===== config.mk =====
export PLATFORM = ihp-sg13g2
export DESIGN_NAME = sel_decoder_seq
export DESIGN_NICKNAME = d
export VERILOG_FILES = /design/src/rtl/sel_decoder_pkg.sv /design/src/rtl/sel_scan_counter.sv /design/src/rtl/sel_decoder_seq.sv
export SDC_FILE = /design/constraint.sdc
export NUM_CORES = 1
export LEC_CHECK = 0
export ABC_CLOCK_PERIOD_IN_PS = 4700
export BUFFER_PORTS_ARGS = -buffer_cell sg13g2_buf_2
export CAP_MARGIN = 20
export CELL_PAD_IN_SITES_DETAIL_PLACEMENT = 1
export CELL_PAD_IN_SITES_GLOBAL_PLACEMENT = 1
export CORE_ASPECT_RATIO = 1.5
export CORE_MARGIN = 25
export CORE_UTILIZATION = 38
export CTS_CLUSTER_SIZE = 4
export DETAILED_ROUTE_END_ITERATION = 10
export PLACE_DENSITY = 0.72
export SYNTH_ARGS = -nofsm -noshare
export SYNTH_HDL_FRONTEND = slang
export SYNTH_HIERARCHICAL = 1
export SYNTH_SLANG_ARGS = --single-unit

===== constraint.sdc =====
create_clock -name Clock -period 4.7 [get_ports Clock]
set_clock_uncertainty 0.05 [all_clocks]
set_input_delay 0.47 -clock Clock [delete_from_list [all_inputs] [get_ports Clock]]
set_output_delay 0.47 -clock Clock [all_outputs]
set_load 0.02 [all_outputs]

===== src/rtl/sel_decoder_pkg.sv =====
// Shared definitions for the sequential select decoder: mode encodings,
// FSM state type and the one-hot helper used by the output decode.
package sel_decoder_pkg;

  // Encodings of the Mode input.
  localparam logic [1:0] MODE_HOLD  = 2'b00;
  localparam logic [1:0] MODE_PULSE = 2'b01;
  localparam logic [1:0] MODE_SCAN  = 2'b10;
  localparam logic [1:0] MODE_RSVD  = 2'b11;

  // Operating states of the decoder.
  typedef enum logic [1:0] {
    ST_IDLE  = 2'b00,
    ST_HOLD  = 2'b01,
    ST_PULSE = 2'b10,
    ST_SCAN  = 2'b11
  } state_e;

  // Widest one-hot vector the helper can produce; callers cast down to OUT_N.
  localparam int ONEHOT_MAX = 64;

  // One-hot of idx, all-zero when idx falls outside 0..out_n-1.
  function automatic logic [ONEHOT_MAX-1:0] onehot(input logic [7:0] idx, input int out_n);
    logic [ONEHOT_MAX-1:0] res;
    res = '0;
    for (int i = 0; i < ONEHOT_MAX; i++) begin
      res[i] = (i < out_n) && (int'(idx) == i);
    end
    return res;
  endfunction

endpackage


===== src/rtl/sel_scan_counter.sv =====
// SCAN step divider plus wrapping select index. The index wraps at OUT_N-1,
// not at the top of the SEL_W range. The next index is exported so the top
// can register the matching one-hot in the same edge as the index.
module sel_scan_counter #(
  parameter int SEL_W    = 4,
  parameter int OUT_N    = 2**SEL_W,
  parameter int SCAN_DIV = 4
) (
  input  logic             clk,
  input  logic             rst,
  input  logic             clr,
  input  logic             load,
  input  logic [SEL_W-1:0] load_idx,
  input  logic             step,
  output logic [SEL_W-1:0] idx_q,
  output logic [SEL_W-1:0] idx_d
);

  localparam int DIV_W = (SCAN_DIV > 1) ? $clog2(SCAN_DIV) : 1;
  localparam logic [DIV_W-1:0] DIV_LAST = DIV_W'(SCAN_DIV - 1);
  localparam logic [SEL_W-1:0] IDX_LAST = SEL_W'(OUT_N - 1);

  logic [DIV_W-1:0] div_q;
  logic [DIV_W-1:0] div_d;

  // Next divider/index: clear beats load beats step; when idle the divider rests at 0.
  always_comb begin
    idx_d = idx_q;
    div_d = div_q;
    if (clr) begin
      idx_d = '0;
      div_d = '0;
    end else if (load) begin
      idx_d = load_idx;
      div_d = '0;
    end else if (step) begin
      if (div_q == DIV_LAST) begin
        div_d = '0;
        idx_d = (idx_q == IDX_LAST) ? '0 : idx_q + SEL_W'(1);
      end else begin
        div_d = div_q + DIV_W'(1);
      end
    end else begin
      div_d = '0;
    end
  end

  // Divider and index registers.
  always_ff @(posedge clk or posedge rst) begin
    if (rst) begin
      idx_q <= '0;
      div_q <= '0;
    end else begin
      idx_q <= idx_d;
      div_q <= div_d;
    end
  end

endmodule


===== src/rtl/sel_decoder_seq.sv =====
// Registered N-to-OUT_N one-hot decoder with HOLD, PULSE and SCAN modes.
// Optional feature macro: SEL_DECODER_RANGE_ERR_EN enables the sticky
// Range_Error flag; without it Range_Error is tied low.
module sel_decoder_seq
  import sel_decoder_pkg::*;
#(
  parameter int SEL_W    = 4,
  parameter int OUT_N    = 2**SEL_W,
  parameter int SCAN_DIV = 4
) (
  input  logic             Clock,
  input  logic             Reset,
  input  logic             Enable,
  input  logic [1:0]       Mode,
  input  logic             Load,
  input  logic [SEL_W-1:0] Decoder_Input,
  output logic [OUT_N-1:0] Decoder_Output,
  output logic             Out_Valid,
  output logic [SEL_W-1:0] Scan_Index,
  output logic             Range_Error
);

  state_e           state_q, state_d;
  logic [OUT_N-1:0] dout_q, dout_d;
  logic             valid_q, valid_d;
  logic             rerr_q, rerr_d;

  logic             in_range;
  logic             load_ok;
  logic             cnt_clr, cnt_load, cnt_step;
  logic [SEL_W-1:0] cnt_idx_q, cnt_idx_d;
  logic [OUT_N-1:0] oh_load, oh_scan;

  assign in_range = (32'(Decoder_Input) < 32'(OUT_N));
  assign load_ok  = Load & in_range;

  // Next state from Enable/Mode and the scan counter commands that go with it.
  always_comb begin
    state_d  = ST_IDLE;
    cnt_clr  = 1'b0;
    cnt_load = 1'b0;
    cnt_step = 1'b0;
    if (Enable) begin
      case (Mode)
        MODE_HOLD:  state_d = ST_HOLD;
        MODE_PULSE: state_d = ST_PULSE;
        MODE_SCAN:  state_d = ST_SCAN;
        default:    state_d = ST_IDLE;
      endcase
    end else begin
      state_d = ST_IDLE;
    end
    case (state_d)
      ST_HOLD, ST_PULSE: begin
        cnt_load = load_ok;
      end
      ST_SCAN: begin
        cnt_load = load_ok;
        if (state_q != ST_SCAN) begin
          cnt_clr = ~load_ok;
        end else begin
          cnt_step = ~load_ok;
        end
      end
      default: begin
        cnt_load = 1'b0;
      end
    endcase
  end

  // Output decode for the state being entered; old-mode output never carries over.
  always_comb begin
    dout_d  = '0;
    oh_load = OUT_N'(onehot(8'(Decoder_Input), OUT_N));
    oh_scan = OUT_N'(onehot(8'(cnt_idx_d), OUT_N));
    case (state_d)
      ST_HOLD: begin
        if (Load) begin
          dout_d = load_ok ? oh_load : '0;
        end else if (state_q == ST_HOLD) begin
          dout_d = dout_q;
        end else begin
          dout_d = '0;
        end
      end
      ST_PULSE: begin
        dout_d = load_ok ? oh_load : '0;
      end
      ST_SCAN: begin
        dout_d = oh_scan;
      end
      default: begin
        dout_d = '0;
      end
    endcase
    valid_d = |dout_d;
`ifdef SEL_DECODER_RANGE_ERR_EN
    rerr_d = rerr_q | (Enable & Load & ~in_range);
`else
    rerr_d = 1'b0;
`endif
  end

  // FSM state and registered outputs.
  always_ff @(posedge Clock or posedge Reset) begin
    if (Reset) begin
      state_q <= ST_IDLE;
      dout_q  <= '0;
      valid_q <= 1'b0;
      rerr_q  <= 1'b0;
    end else begin
      state_q <= state_d;
      dout_q  <= dout_d;
      valid_q <= valid_d;
      rerr_q  <= rerr_d;
    end
  end

  sel_scan_counter #(
    .SEL_W    (SEL_W),
    .OUT_N    (OUT_N),
    .SCAN_DIV (SCAN_DIV)
  ) u_scan_counter (
    .clk      (Clock),
    .rst      (Reset),
    .clr      (cnt_clr),
    .load     (cnt_load),
    .load_idx (Decoder_Input),
    .step     (cnt_step),
    .idx_q    (cnt_idx_q),
    .idx_d    (cnt_idx_d)
  );

  assign Decoder_Output = dout_q;
  assign Out_Valid      = valid_q;
  assign Scan_Index     = cnt_idx_q;
  assign Range_Error    = rerr_q;

endmodule


* Word-level counts from Yosys, hierarchy flattened
Cells that the tools add are included.
** Storage, ports and cells
- Register bits :: 25
- Input port bits :: 10
- Output and inout bits :: 22
- Logic and storage cells :: 72
** Operators by class
- $add $sub $neg :: 2
- Equality and inequality tests :: 39
- Muxes and demuxes :: 20
- Bitwise gates (word level) :: 1
- Reduce and logical (&&, ||, !) cells :: 5
** Operator list (number)
- 4-bit == test (second input constant) :: 17
- 16-bit two-way mux :: 3
- 16-bit one-hot mux with 3 select lines :: 1
- 4-bit by 3-bit == test with 1-bit output (second input constant) :: 8
- 4-bit two-way mux :: 5
- 4-bit by 2-bit == test with 1-bit output (second input constant) :: 4
- 16-bit OR reduction :: 1
- 2-bit two-way mux :: 5
- 2-bit == test (second input constant) :: 4
- 4-bit by 1-bit == test with 1-bit output (second input constant) :: 2
- 4-bit zero test :: 2
- 2-bit by 1-bit == test with 1-bit output (second input constant) :: 3
- 2-bit one-hot mux with 3 select lines :: 1
- 1-bit two-way mux :: 5
- 4-bit by 1-bit adder with 4-bit output (second input constant) :: 1
- 3-bit OR reduction :: 1
- 2-bit by 1-bit adder with 2-bit output (second input constant) :: 1
- 2-bit zero test :: 1
- 2-bit inequality test (second input constant) :: 1
- 1-bit NOT :: 1

* Depth between registers and ports, before layout
Gate-level depths: netlist (run 1).
- Depth after elaboration :: 11
- Gate-level depth with buffers :: 12
- Mapped depth without buffers :: 12

* By module
Netlist (run 1), hierarchy kept.
** Modules (own cells, without submodules)
- sel_decoder_seq :: times used 1, cells each 119, area each 1948.7 sq um, seq. area each 930.8 sq um
- sel_scan_counter :: times used 1, cells each 33, area each 573.4 sq um, seq. area each 293.9 sq um

* Least setup slack after synthesis (run 1)
No wires, ideal clock.
- Path type :: input port to flip-flop
- Start point :: in Mode[0]
- End point :: reg valid_q, in the netlist Out_Valid
- Library setup time :: 0.124 ns
- Arrival time :: 1.984 ns
- Data required time :: 4.526 ns
- Path slack :: 2.542 ns
- Stages on the path :: 12
- Buffers on the path :: 1
- Path through :: nand2b_2 > nor2_1 > and4_1 > and4_2 > and4_1 > nor4_2 > buf_4 > inv_1 > nor3_1 > a221oi_1 > nand4_1 > or4_1
** On the way
- Word-level cells in the longest chain between the ends :: 11
- Elaborated cells on any way between the ends :: 33
- Those cells by class :: eq/ne: 20; mux: 9; reduce/logical: 4
** Ends and longest elaborated chain
- start: declaration :: line sel_decoder_seq.sv:14 : input logic [1:0] Mode,
- 2-bit == test, or another cell as far along :: line sel_decoder_seq.sv:44 : case (Mode)
- 2-bit one-hot mux with 3 select lines (*) :: line sel_decoder_seq.sv:44
- 2-bit two-way mux (*) :: line sel_decoder_seq.sv:43 : if (Enable) begin
- 2-bit == test (*) :: line sel_decoder_seq.sv:53 : case (state_d)
- 1-bit two-way mux (*) :: line sel_decoder_seq.sv:53
- via cnt_step :: line sel_decoder_seq.sv:30 : logic cnt_clr, cnt_load, cnt_step;
- 4-bit two-way mux (*) :: line sel_scan_counter.sv:36 : end else if (step) begin
- 4-bit two-way mux (*) :: line sel_scan_counter.sv:33 : end else if (load) begin
- 4-bit two-way mux (*) :: line sel_scan_counter.sv:30 : if (clr) begin
- via cnt_idx_d[3] :: line sel_decoder_seq.sv:31 : logic [SEL_W-1:0] cnt_idx_q, cnt_idx_d;
- 4-bit by 2-bit == test with 1-bit output, or another cell as far along :: line sel_decoder_pkg.sv:27 : res[i] = (i < out_n) && (int'(idx) == i);
- 16-bit one-hot mux with 3 select lines (*) :: line sel_decoder_seq.sv:76 : case (state_d)
- 16-bit OR reduction (*) :: line sel_decoder_seq.sv:96 : valid_d = |dout_d;
- via valid_d :: line sel_decoder_seq.sv:25 : logic valid_q, valid_d;
- end signal: assignment :: line sel_decoder_seq.sv:114 : valid_q <= valid_d;
- end: declaration :: line sel_decoder_seq.sv:25
The timed path passes the listed nets; every way through them passes the cells marked *.

* Final worst setup path (run 1)
Ends and elaborated chain as after synthesis.

==> impl_metrics.py, run 1 <==
metrics = {
    "routing": {
        "wl_per_cell_um": 32.2,
        "iteration_count_of_the_initial_detailed_routing_pass": 4,
        "wl_um": 6120,
        "route.antenna.remaining_nets": 0,
        "routed_via_density": 6.91,
        "drcViolationCount": 0,
        "dr.first_iter.drc_count": 162,
        "routed-via-count": 1312,
    },
    "critical_path": {
        "cp_max_fo": 6,
        "slowest_delay_ns": 0.26,
        "critical_path_type": "in2reg",
        "critical_path_depth": 12,
        "worst_path_most_repeated_cell": "sg13g2_a221oi_1",
        "arrival_ns": 2.45,
        "critical_path_buf_inv_count": 2,
        "timing.critical_path.slowest_stage_cell": "sg13g2_a221oi_1",
        "required_ns": 4.73,
        "reg2regPathDepth": 9,
        "critical_path.top_delay_family": "simple AND/OR/NAND/NOR gates",
        "worst_setup_path_end_kind": "flop",
        "crit_path_start_kind": "input pin",
        "crit_chain": "buf_2 > nand2b_2 > nor2_1 > and4_1 > and4_2 > a21o_1 > a221oi_1 > inv_1 > nor3_1 > a221oi_1 > nand4_1 > or4_1",
    },
    "global_route": {
        "grt_pass1_vias": 1297,
        "global_route.peak_usage_layer": "Metal2",
        "groute.layer.metal3.usage": 0.0635,
        "grt_antenna_before_repair": 0,
        "grt.total_usage": 0.0493,
        "groute.layer.metal4.usage": 0.00165,
        "overflow": 0,
        "grt_max_degree": 9,
        "global_route.usage.metal2": 0.143,
        "grt_pass1_wl_um": 9270,
    },
    "floorplan": {
        "design.die.area_um2": 17500,
        "core_area_um2": 6460,
        "std_cell_rows": 26,
        "floorplan.initialDensity": 0.390,
        "io-pin-count": 32,
        "well_tap_count": 0,
        "die_w_um": 117,
        "die_height_um": 150,
    },
    "clock_tree": {
        "clk_root_buffer_cell": "sg13g2_buf_4",
        "cts_resized": 0,
        "numClockSinks": 25,
        "insertion_delay_ns": 0.19,
        "cts.hold.buffers_added": 0,
        "htreeDepth": 2,
        "deepest_clock_path_buffer_count": 2,
        "cts_inserted_buffers": 5,
        "clkTransAtPathRegs_ns": 0.05,
        "cts_tree": "done",
        "post-cts-setup-buffers": 0,
    },
    "logic_synthesis": {
        "synth.net_count": 162,
        "netlist_area_um2": 2520,
        "yosys_warnings": 4,
        "sequential_area_share_after_synthesis": 0.486,
        "netlist-cell-type-count": 30,
        "number_of_storage_elements_in_the_synthesis_netlist": 25,
        "synthCells": 152,
        "synthesis.area_per_instance_um2": 16.6,
    },
    "final_layout": {
        "finish.net_count": 199,
        "final_layout_size_suffix_gt1_frac": 0.205,
        "fill_cells": 483,
        "postLayoutCoreUtil": 0.436,
        "area_delta_synth_final_pct": 11.7,
        "stdcell_count": 190,
        "insertedDiodeCount": 0,
    },
    "worst_hold_path": {
        "hold_class": "reg2reg",
        "whs_path_depth": 1,
    },
    "timing": {
        "timing.max_slew.rel_slack": 0.854,
        "timing.final.hold_violations": 0,
        "timing.final.crit_period_ns": 2.42,
        "fmax_mhz": 413,
        "rsz_0062_raised_after_global_routing": "no",
        "timing.final.max_slew_violations": 0,
        "finalSetupTns_ns": 0,
        "post-route-period-util": 0.515,
        "worst_slew_pin_slew_ns": 0.366,
        "finalSetupViolations": 0,
        "fanout_violations": 0,
    },
    "power_and_ir_drop": {
        "power.leakage_uw": 0.218,
        "ir_drop_v": 0.00158,
        "power_dens_cells_nw_per_um2": 162,
    },
    "placed_design": {
        "dpl.hpwl_um": 5100,
        "placed_cells_incl_taps": 182,
        "routabilityCongestion": 0.483,
        "io_buffers": 30,
    },
    "job": {
        "cap_violations": 0,
    },
    "status": {
        "outcome": "finished, final reports clean",
    },
}
[cell type report]
class	instances	area [um^2]	area share
Clock inverter	3	16.3	0.00580
Inverter	27	147	0.0522
Timing Repair Buffer	37	323	0.115
Clock buffer	5	72.6	0.0258
Sequential cell	25	1220	0.435
Tie cell	1	7.26	0.00258
Multi-Input combinational cell	92	1030	0.364
[power by group]
group / switching [uW] / internal (uW)
sequential: 5.47 / 300
clock: 47.3 / 41.3
combinational: 40.9 / 21.3
total: 93.7 / 363
[per-stage QoR]
stage / hold WS, ns / setup slack, ns / area [um^2] / power (uW)
final: 0.251 / 2.28 / 2820 / 457
after global placement: 0.228 / 2.16 / 2730 / 369
after floorplan: 0.212 / 2.54 / 2520 / 351
after detailed placement: 0.233 / 2.07 / 2730 / 372
after global routing: 0.261 / 2.10 / 2820 / 476
after CTS: 0.247 / 2.28 / 2820 / 460
[final timing paths]
| path | from | to | slack (ns) |
|---|---|---|---|
| hold / removal | u_scan_counter/div_q[0]$_DFF_PP0_ | u_scan_counter/div_q[0]$_DFF_PP0_ | 0.25 |
| max in group asynchronous | Reset | Decoder_Output[2]$_DFF_PP0_ | 3.51 |
| hold reg to reg | u_scan_counter/div_q[0]$_DFF_PP0_ | u_scan_counter/div_q[0]$_DFF_PP0_ | 0.25 |
| min in group asynchronous | Reset | Decoder_Output[7]$_DFF_PP0_ | 0.57 |
| setup reg to reg | state_q[1]$_DFF_PP0_ | Out_Valid$_DFF_PP0_ | 2.66 |
| setup / recovery | Mode[0] | Out_Valid$_DFF_PP0_ | 2.28 |
[synthesized netlist by cell type]
cell             number  share of area
sg13g2_and3_1         1         0.0050
sg13g2_inv_1         27          0.058
sg13g2_dfrbpq_1      25           0.49
sg13g2_and4_1         2          0.012
sg13g2_nand3b_1       2          0.010
sg13g2_or2_1          2         0.0072
sg13g2_xor2_1         3          0.017
sg13g2_nor4_2         2          0.017
sg13g2_nand3_1        2         0.0072
sg13g2_nor4_1        14          0.060
sg13g2_nand2b_2       1         0.0058
sg13g2_or4_1          1         0.0058
sg13g2_xnor2_1        1         0.0058
sg13g2_nand2_1        4          0.012
sg13g2_nand4_1        4          0.017
sg13g2_and4_2         1         0.0065
sg13g2_tielo          1         0.0029
sg13g2_a21o_1         1         0.0050
sg13g2_buf_1          1         0.0029
sg13g2_buf_2          1         0.0036
sg13g2_and2_1         4          0.014
sg13g2_buf_4          2          0.012
sg13g2_buf_8          3          0.028
sg13g2_nor3_1         6          0.022
sg13g2_o21ai_1        2         0.0072
sg13g2_a221oi_1      17          0.098
sg13g2_nor2_1         9          0.026
sg13g2_a21oi_1        6          0.022
sg13g2_nor2b_1        2         0.0072
sg13g2_nand2b_1       5          0.018
[state kept, by name, summed over array words and instances (netlist names)]
name                  flops
Decoder_Output           16
u_scan_counter/idx_q      4
u_scan_counter/div_q      2
Out_Valid                 1
state_q                   2
[routing by layer]
metal	up-vias	wire, um
Metal2	618	3490
Metal4	0	380
Metal3	47	2260
Metal5	-	0
Metal1	647	-
[worst reg2reg max path, stage by stage (launching register included)]
cell             delay [ns]
sg13g2_dfrbpq_1        0.20
sg13g2_and4_1          0.19
sg13g2_and4_2          0.21
sg13g2_a21o_1          0.12
sg13g2_a221oi_1        0.16
sg13g2_inv_1           0.17
sg13g2_nor3_1          0.09
sg13g2_a221oi_1        0.26
sg13g2_nand4_1         0.24
sg13g2_or4_1           0.24
[logic make-up after synthesis]
family	after synthesis	synth area share
XOR/XNOR	4	0.0230
AO/OA/AOI/OAI	26	0.132
flip-flops	25	0.486
AND/OR/NAND/NOR	62	0.253
other	1	0.00288
buffers and inverters	34	0.104
[layout by cell type (no fill, tap or decap), types with 3 or more instances in the layout]
cell type	instances
sg13g2_buf_4	5
sg13g2_a221oi_1	17
sg13g2_nor4_1	14
sg13g2_inv_1	30
sg13g2_buf_2	30
sg13g2_nor3_1	6
sg13g2_dfrbpq_1	25
sg13g2_nand2_1	4
sg13g2_and2_1	4
sg13g2_xor2_1	3
sg13g2_nand4_1	4
sg13g2_nand2b_1	5
sg13g2_buf_1	7
sg13g2_nor2_1	9
sg13g2_a21oi_1	6
(Power assumes the default switching activity.)
==> run 2: changes to the inputs <==
- ABC_CLOCK_PERIOD_IN_PS: 4700 -> 2000
- PLACE_DENSITY: 0.72 -> 0.75
- clock period: 4.7 -> 2 ns (I/O delays scaled with it)
==> run 2 against run 1 <==
Net effect: hold slack worse by 0.030 ns; critical path depth fell by 1; global-route usage up 0.56 points; setup slack worse by 2.2 ns; utilization increased by 3.8 points; register-to-register slack worse by 2.5 ns; count of clock-buffer cells in the layout is the same; final area rose by 8.8%; combinational power rose to 2.9 times the previous value; cell count increased by 15%; die area is the same; critical endpoint unchanged; largest cell class unchanged; highest routed layer unchanged.
==> impl_metrics.py, run 2 (same netlist as run 1, synthesis figures left out) <==
metrics = {
    "global_route": {
        "grt_antenna_before_repair": 0,
        "global_route.peak_usage_layer": "Metal2",
        "overflow": 0,
        "groute.layer.metal4.usage": 0.00247,
        "global_route.usage.metal2": 0.162,
        "grt_pass1_vias": 1436,
        "grt_max_degree": 9,
        "groute.layer.metal3.usage": 0.0686,
        "grt.total_usage": 0.0548,
        "grt_pass1_wl_um": 10300,
    },
    "routing": {
        "metal4_wire_length_um": 551,
        "dr.first_iter.drc_count": 273,
        "iteration_count_of_the_initial_detailed_routing_pass": 4,
        "metal3_length_um": 2420,
        "routed-via-count": 1472,
        "wl_per_cell_um": 30.7,
        "drcViolationCount": 0,
        "wl_um": 6720,
        "routed_via_density": 6.72,
        "metal2_length_um": 3750,
        "route.antenna.remaining_nets": 0,
    },
    "placed_design": {
        "placed_cells_incl_taps": 208,
        "dpl.hpwl_um": 5520,
        "io_buffers": 30,
        "routabilityCongestion": 0.485,
    },
    "timing": {
        "fmax_mhz": 526,
        "hold_slack_ns": 0.220,
        "finalSetupViolations": 0,
        "timing.final.crit_period_ns": 1.90,
        "fanout_violations": 0,
        "rsz_0062_raised_after_global_routing": "no",
        "timing.final.max_slew_violations": 0,
        "timing.final.hold_violations": 0,
        "timing.max_slew.rel_slack": 0.880,
        "finalSetupTns_ns": 0,
        "worst_slew_pin_slew_ns": 0.302,
        "post-route-period-util": 0.950,
    },
    "power_and_ir_drop": {
        "cell_internal_pwr_uw": 872,
        "comb_power_share": 0.161,
        "clockPowerShare": 0.192,
        "power.switching_fraction": 0.215,
        "power.leakage_uw": 0.204,
        "report.power.total_uw": 1110,
        "power_dens_cells_nw_per_um2": 363,
        "ir_drop_v": 0.00199,
        "seqPwrFrac": 0.647,
        "power_switching_uw": 239,
    },
    "critical_path": {
        "arrival_ns": 1.93,
        "crit_path_start_kind": "input pin",
        "destination_of_the_worst_register_to_register_timing_path": "Out_Valid$_DFF_PP0_",
        "worst_setup_path_end_kind": "flop",
        "reg2reg_from": "state_q[1]$_DFF_PP0_",
        "cp_max_fo": 6,
        "reg2regPathDepth": 8,
        "setup.worst_path.start": "Mode[0]",
        "required_ns": 2.03,
        "timing.critical_path.to": "Out_Valid$_DFF_PP0_",
        "critical_path_type": "in2reg",
        "regToRegSetupSlack_ns": 0.14,
    },
    "floorplan": {
        "die_height_um": 150,
        "floorplan.initialDensity": 0.390,
        "design.die.area_um2": 17500,
        "std_cell_rows": 26,
        "io-pin-count": 32,
        "die_w_um": 117,
        "core_area_um2": 6460,
        "well_tap_count": 0,
    },
    "final_layout": {
        "finish.net_count": 228,
        "area_delta_synth_final_pct": 21.5,
        "insertedDiodeCount": 0,
        "final_layout_size_suffix_gt1_frac": 0.210,
        "final_common_cell": "sg13g2_buf_1",
        "largest_reg_flops": 16,
        "stdcell_count": 219,
        "final_cell_mix": "sg13g2_buf_1, sg13g2_buf_2, sg13g2_inv_1",
    },
    "job": {
        "cap_violations": 0,
    },
    "clock_tree": {
        "deepest_clock_path_buffer_count": 2,
        "cts.hold.buffers_added": 0,
        "cts_inserted_buffers": 5,
        "cts_tree": "done",
        "insertion_delay_ns": 0.20,
        "clkTransAtPathRegs_ns": 0.05,
        "clk_root_buffer_cell": "sg13g2_buf_4",
        "htreeDepth": 2,
        "numClockSinks": 25,
    },
    "worst_hold_path": {
        "hold_class": "in2reg",
    },
    "status": {
        "outcome": "finished, final reports clean",
    },
}
==> run 2: cell count changes in the layout (fill, tap and decap cells not counted), sizes merged <==
cell,before,now
buf,42,71
==> run 2: how the worst min path moves through the flow <==
stage,from,end,slack [ns],depth (start not counted)
floorplan,u_scan_counter/div_q[0]$_DFF_PP0_,u_scan_counter/div_q[0]$_DFF_PP0_,0.21,1
global placement,u_scan_counter/div_q[0]$_DFF_PP0_,u_scan_counter/div_q[0]$_DFF_PP0_,0.23,1
detailed placement,u_scan_counter/div_q[0]$_DFF_PP0_,u_scan_counter/div_q[0]$_DFF_PP0_,0.24,1
CTS,Enable,state_q[0]$_DFF_PP0_,0.21,4
global route,Enable,state_q[0]$_DFF_PP0_,0.22,4
finish,Mode[1],state_q[1]$_DFF_PP0_,0.22,3
==> run 2: area by class of cell <==
class,count,area (um^2)
fillers,466,3400
flip-flops and latches,25,1220
multi-input cells,92,1040
repair buffers,66,553
inverters,27,149
clock buffers,5,72.6
clock inverters,3,16.3
tie cells,1,7.26
==> run 2: power groups by stage <==
stage	Combinational [uW]	Clock (uW)	Sequential, uW
after detailed placement	171	0	729
final	180	213	719
after global placement	162	0	727
after floorplan	85.5	0	739
after global routing	195	236	720
after CTS	173	217	719
==> run 2: metal layers <==
layer   up-vias  part of all wire
Metal1      703                 -
Metal4        0             0.082
Metal5        -                 0
Metal3       74              0.36
Metal2      695              0.56
==> run 2: repair_timing <==
item / 4_1_cts / 5_1_grt
endpoints found under the setup margin: 0 / 1
setup buffers: 0 / 3
resized for setup: 0 / 5
==> run 2: stage by stage <==
stage               setup WS, ns  utilization  area (um^2)
floorplan                  0.112            -         2520
global placement         -0.0751        0.454         2940
detailed placement        -0.147        0.454         2940
CTS                       0.0405        0.468         3020
global route              0.0126        0.474         3060
finish                     0.101        0.474         3060
==> run 2: critical path, stage by stage <==
cell and delay (ns):
sg13g2_buf_2 0.06, sg13g2_nand2b_2 0.11, sg13g2_nor2_2 0.06, sg13g2_and4_1 0.17, sg13g2_and4_2 0.21, sg13g2_xnor2_1 0.13, sg13g2_a21oi_2 0.17, sg13g2_nor2_1 0.09
sg13g2_a221oi_1 0.28, sg13g2_nand4_1 0.22, sg13g2_or4_1 0.24
==> run 3: changes to the inputs <==
==> constraint.sdc (replaced) <==
create_clock -name Clock -period 2 [get_ports Clock]
set_clock_uncertainty 0.05 [all_clocks]
set_input_delay 0.3 -clock Clock [delete_from_list [all_inputs] [get_ports Clock]]
set_output_delay 0.3 -clock Clock [all_outputs]
set_load 0.02 [all_outputs]
==> run 3 against run 2 <==
Net effect: global-route usage rose by 0.053 points; fmax decreased by 4.4%; largest cell class unchanged; clock power down 3%; via count up 5.5%.
==> impl_metrics.py, run 3 (same netlist as run 1, synthesis figures left out) <==
metrics = {
    "timing": {
        "fanout_violations": 0,
        "hold_slack_ns": 0.245,
        "timing.final.crit_period_ns": 1.99,
        "finalSetupTns_ns": 0,
        "rsz_0062_raised_after_global_routing": "yes",
        "final.setup.worst_slack_ns": 0.0126,
        "worst_slew_pin_slew_ns": 0.409,
        "fmax_mhz": 503,
        "timing.final.hold_violations": 0,
        "finalSetupViolations": 0,
        "timing.final.max_slew_violations": 0,
        "post-route-period-util": 0.994,
        "timing.max_slew.rel_slack": 0.837,
    },
    "power_and_ir_drop": {
        "power.switching_fraction": 0.213,
        "comb_power_share": 0.169,
        "seqPwrFrac": 0.645,
        "ir_drop_v": 0.00229,
        "power_switching_uw": 237,
        "power_dens_cells_nw_per_um2": 346,
        "power.leakage_uw": 0.190,
        "cell_internal_pwr_uw": 878,
        "clockPowerShare": 0.186,
    },
    "routing": {
        "wl_per_cell_um": 29.0,
        "routed-via-count": 1553,
        "dr.first_iter.drc_count": 99,
        "drcViolationCount": 0,
        "wl_um": 6980,
        "routed_via_density": 6.44,
        "iteration_count_of_the_initial_detailed_routing_pass": 4,
        "route.antenna.remaining_nets": 0,
    },
    "floorplan": {
        "std_cell_rows": 26,
        "design.die.area_um2": 17500,
        "die_w_um": 117,
        "floorplan.initialDensity": 0.390,
        "die_height_um": 150,
        "well_tap_count": 0,
        "io-pin-count": 32,
        "core_area_um2": 6460,
    },
    "critical_path": {
        "critical_path_buf_inv_count": 3,
        "timing.critical_path.slowest_stage_cell": "sg13g2_or4_1",
        "critical_path.top_delay_family": "simple AND/OR/NAND/NOR gates",
        "cp_max_fo": 7,
        "crit_chain": "buf_2 > nand2b_2 > nor2_2 > and4_1 > and4_2 > a21oi_1 > a221oi_1 > buf_2 > buf_2 > nor4_1 > a221oi_1 > nand4_1 > or4_1",
        "worst_path_most_repeated_cell": "sg13g2_buf_2",
        "required_ns": 2.03,
        "slowest_delay_ns": 0.21,
        "arrival_ns": 2.02,
        "critical_path_type": "in2reg",
        "crit_path_start_kind": "input pin",
        "worst_setup_path_end_kind": "flop",
    },
    "placed_design": {
        "routabilityCongestion": 0.485,
        "io_buffers": 30,
        "pre_cts_slack_ns": -0.234,
        "dpl.hpwl_um": 5480,
    },
    "global_route": {
        "grt_pass1_vias": 1510,
        "grt_max_degree": 9,
        "overflow": 0,
        "grt_antenna_before_repair": 0,
        "grt.total_usage": 0.0553,
        "grt_pass1_wl_um": 10500,
    },
    "final_layout": {
        "area_delta_synth_final_pct": 27.7,
        "final_layout_size_suffix_gt1_frac": 0.203,
        "finish.net_count": 250,
        "final_common_cell": "sg13g2_buf_1",
        "final_cell_mix": "sg13g2_buf_1, sg13g2_buf_2, sg13g2_inv_1",
        "insertedDiodeCount": 0,
        "largest_reg_flops": 16,
    },
    "clock_tree": {
        "htreeDepth": 2,
        "numClockSinks": 25,
        "clkTransAtPathRegs_ns": 0.05,
        "insertion_delay_ns": 0.19,
        "clk_root_buffer_cell": "sg13g2_buf_4",
        "cts_tree": "done",
        "deepest_clock_path_buffer_count": 2,
        "cts_inserted_buffers": 5,
    },
    "status": {
        "outcome": "finished, final reports clean",
    },
    "worst_hold_path": {
        "hold_class": "reg2reg",
    },
    "job": {
        "cap_violations": 0,
    },
}
run 3: per-stage QoR:
stage | cells | cell area (um^2) | util | total power [uW]
final | 241 | 3220 | 0.498 | 1120
after global routing | 241 | 3220 | 0.498 | 1160
after CTS | 234 | 3150 | 0.488 | 1110
after detailed placement | 223 | 3030 | 0.469 | 897
after global placement | 223 | 3030 | 0.469 | 889
after floorplan | 152 | 2520 | - | 824
run 3: power by group through the flow:
stage | logic [uW] | clock network (uW) | registers [uW]
floorplan | 85.5 | 0 | 739
global route | 206 | 234 | 721
detailed placement | 168 | 0 | 728
global placement | 162 | 0 | 727
CTS | 175 | 216 | 719
finish | 188 | 207 | 719
run 3: worst paths after layout:
| kind | end | start | cells after the start | slack [ns] |
|---|---|---|---|---|
| max in group asynchronous | Decoder_Output[13]$_DFF_PP0_ | Reset | 3 | 1.21 |
| min | u_scan_counter/div_q[0]$_DFF_PP0_ | u_scan_counter/div_q[0]$_DFF_PP0_ | 1 | 0.25 |
| max reg2reg | Out_Valid$_DFF_PP0_ | state_q[1]$_DFF_PP0_ | 10 | 0.13 |
| min in group asynchronous | Decoder_Output[1]$_DFF_PP0_ | Reset | 2 | 0.40 |
| max | Out_Valid$_DFF_PP0_ | Mode[0] | 13 | 0.01 |
| min reg2reg | u_scan_counter/div_q[0]$_DFF_PP0_ | u_scan_counter/div_q[0]$_DFF_PP0_ | 1 | 0.25 |
run 3: what timing repair did:
| action | CTS | global route |
|---|---|---|
| endpoints found under the setup margin | 1 | 4 |
| pin swaps | 5 | 8 |
| endpoints found under the hold margin | 0 | 0 |
| hold buffers | 0 | 0 |
| setup buffers | 3 | 7 |
| resized for setup | 2 | 5 |
run 3: final cells by class:
type,instances,area (um^2)
flip-flops and latches,25,1220
multi-input cells,92,1050
fillers,484,3240
inverters,27,147
clock buffers,5,72.6
clock inverters,3,16.3
repair buffers,88,704
tie cells,1,7.26
run 3: metal layers:
layer | vias up | track usage | wire [um]
Metal2 | 737 | 0.163 | 4150
Metal5 | - | 0 | 0
Metal1 | 746 | - | -
Metal3 | 70 | 0.0682 | 2410
Metal4 | 0 | 0.00384 | 424
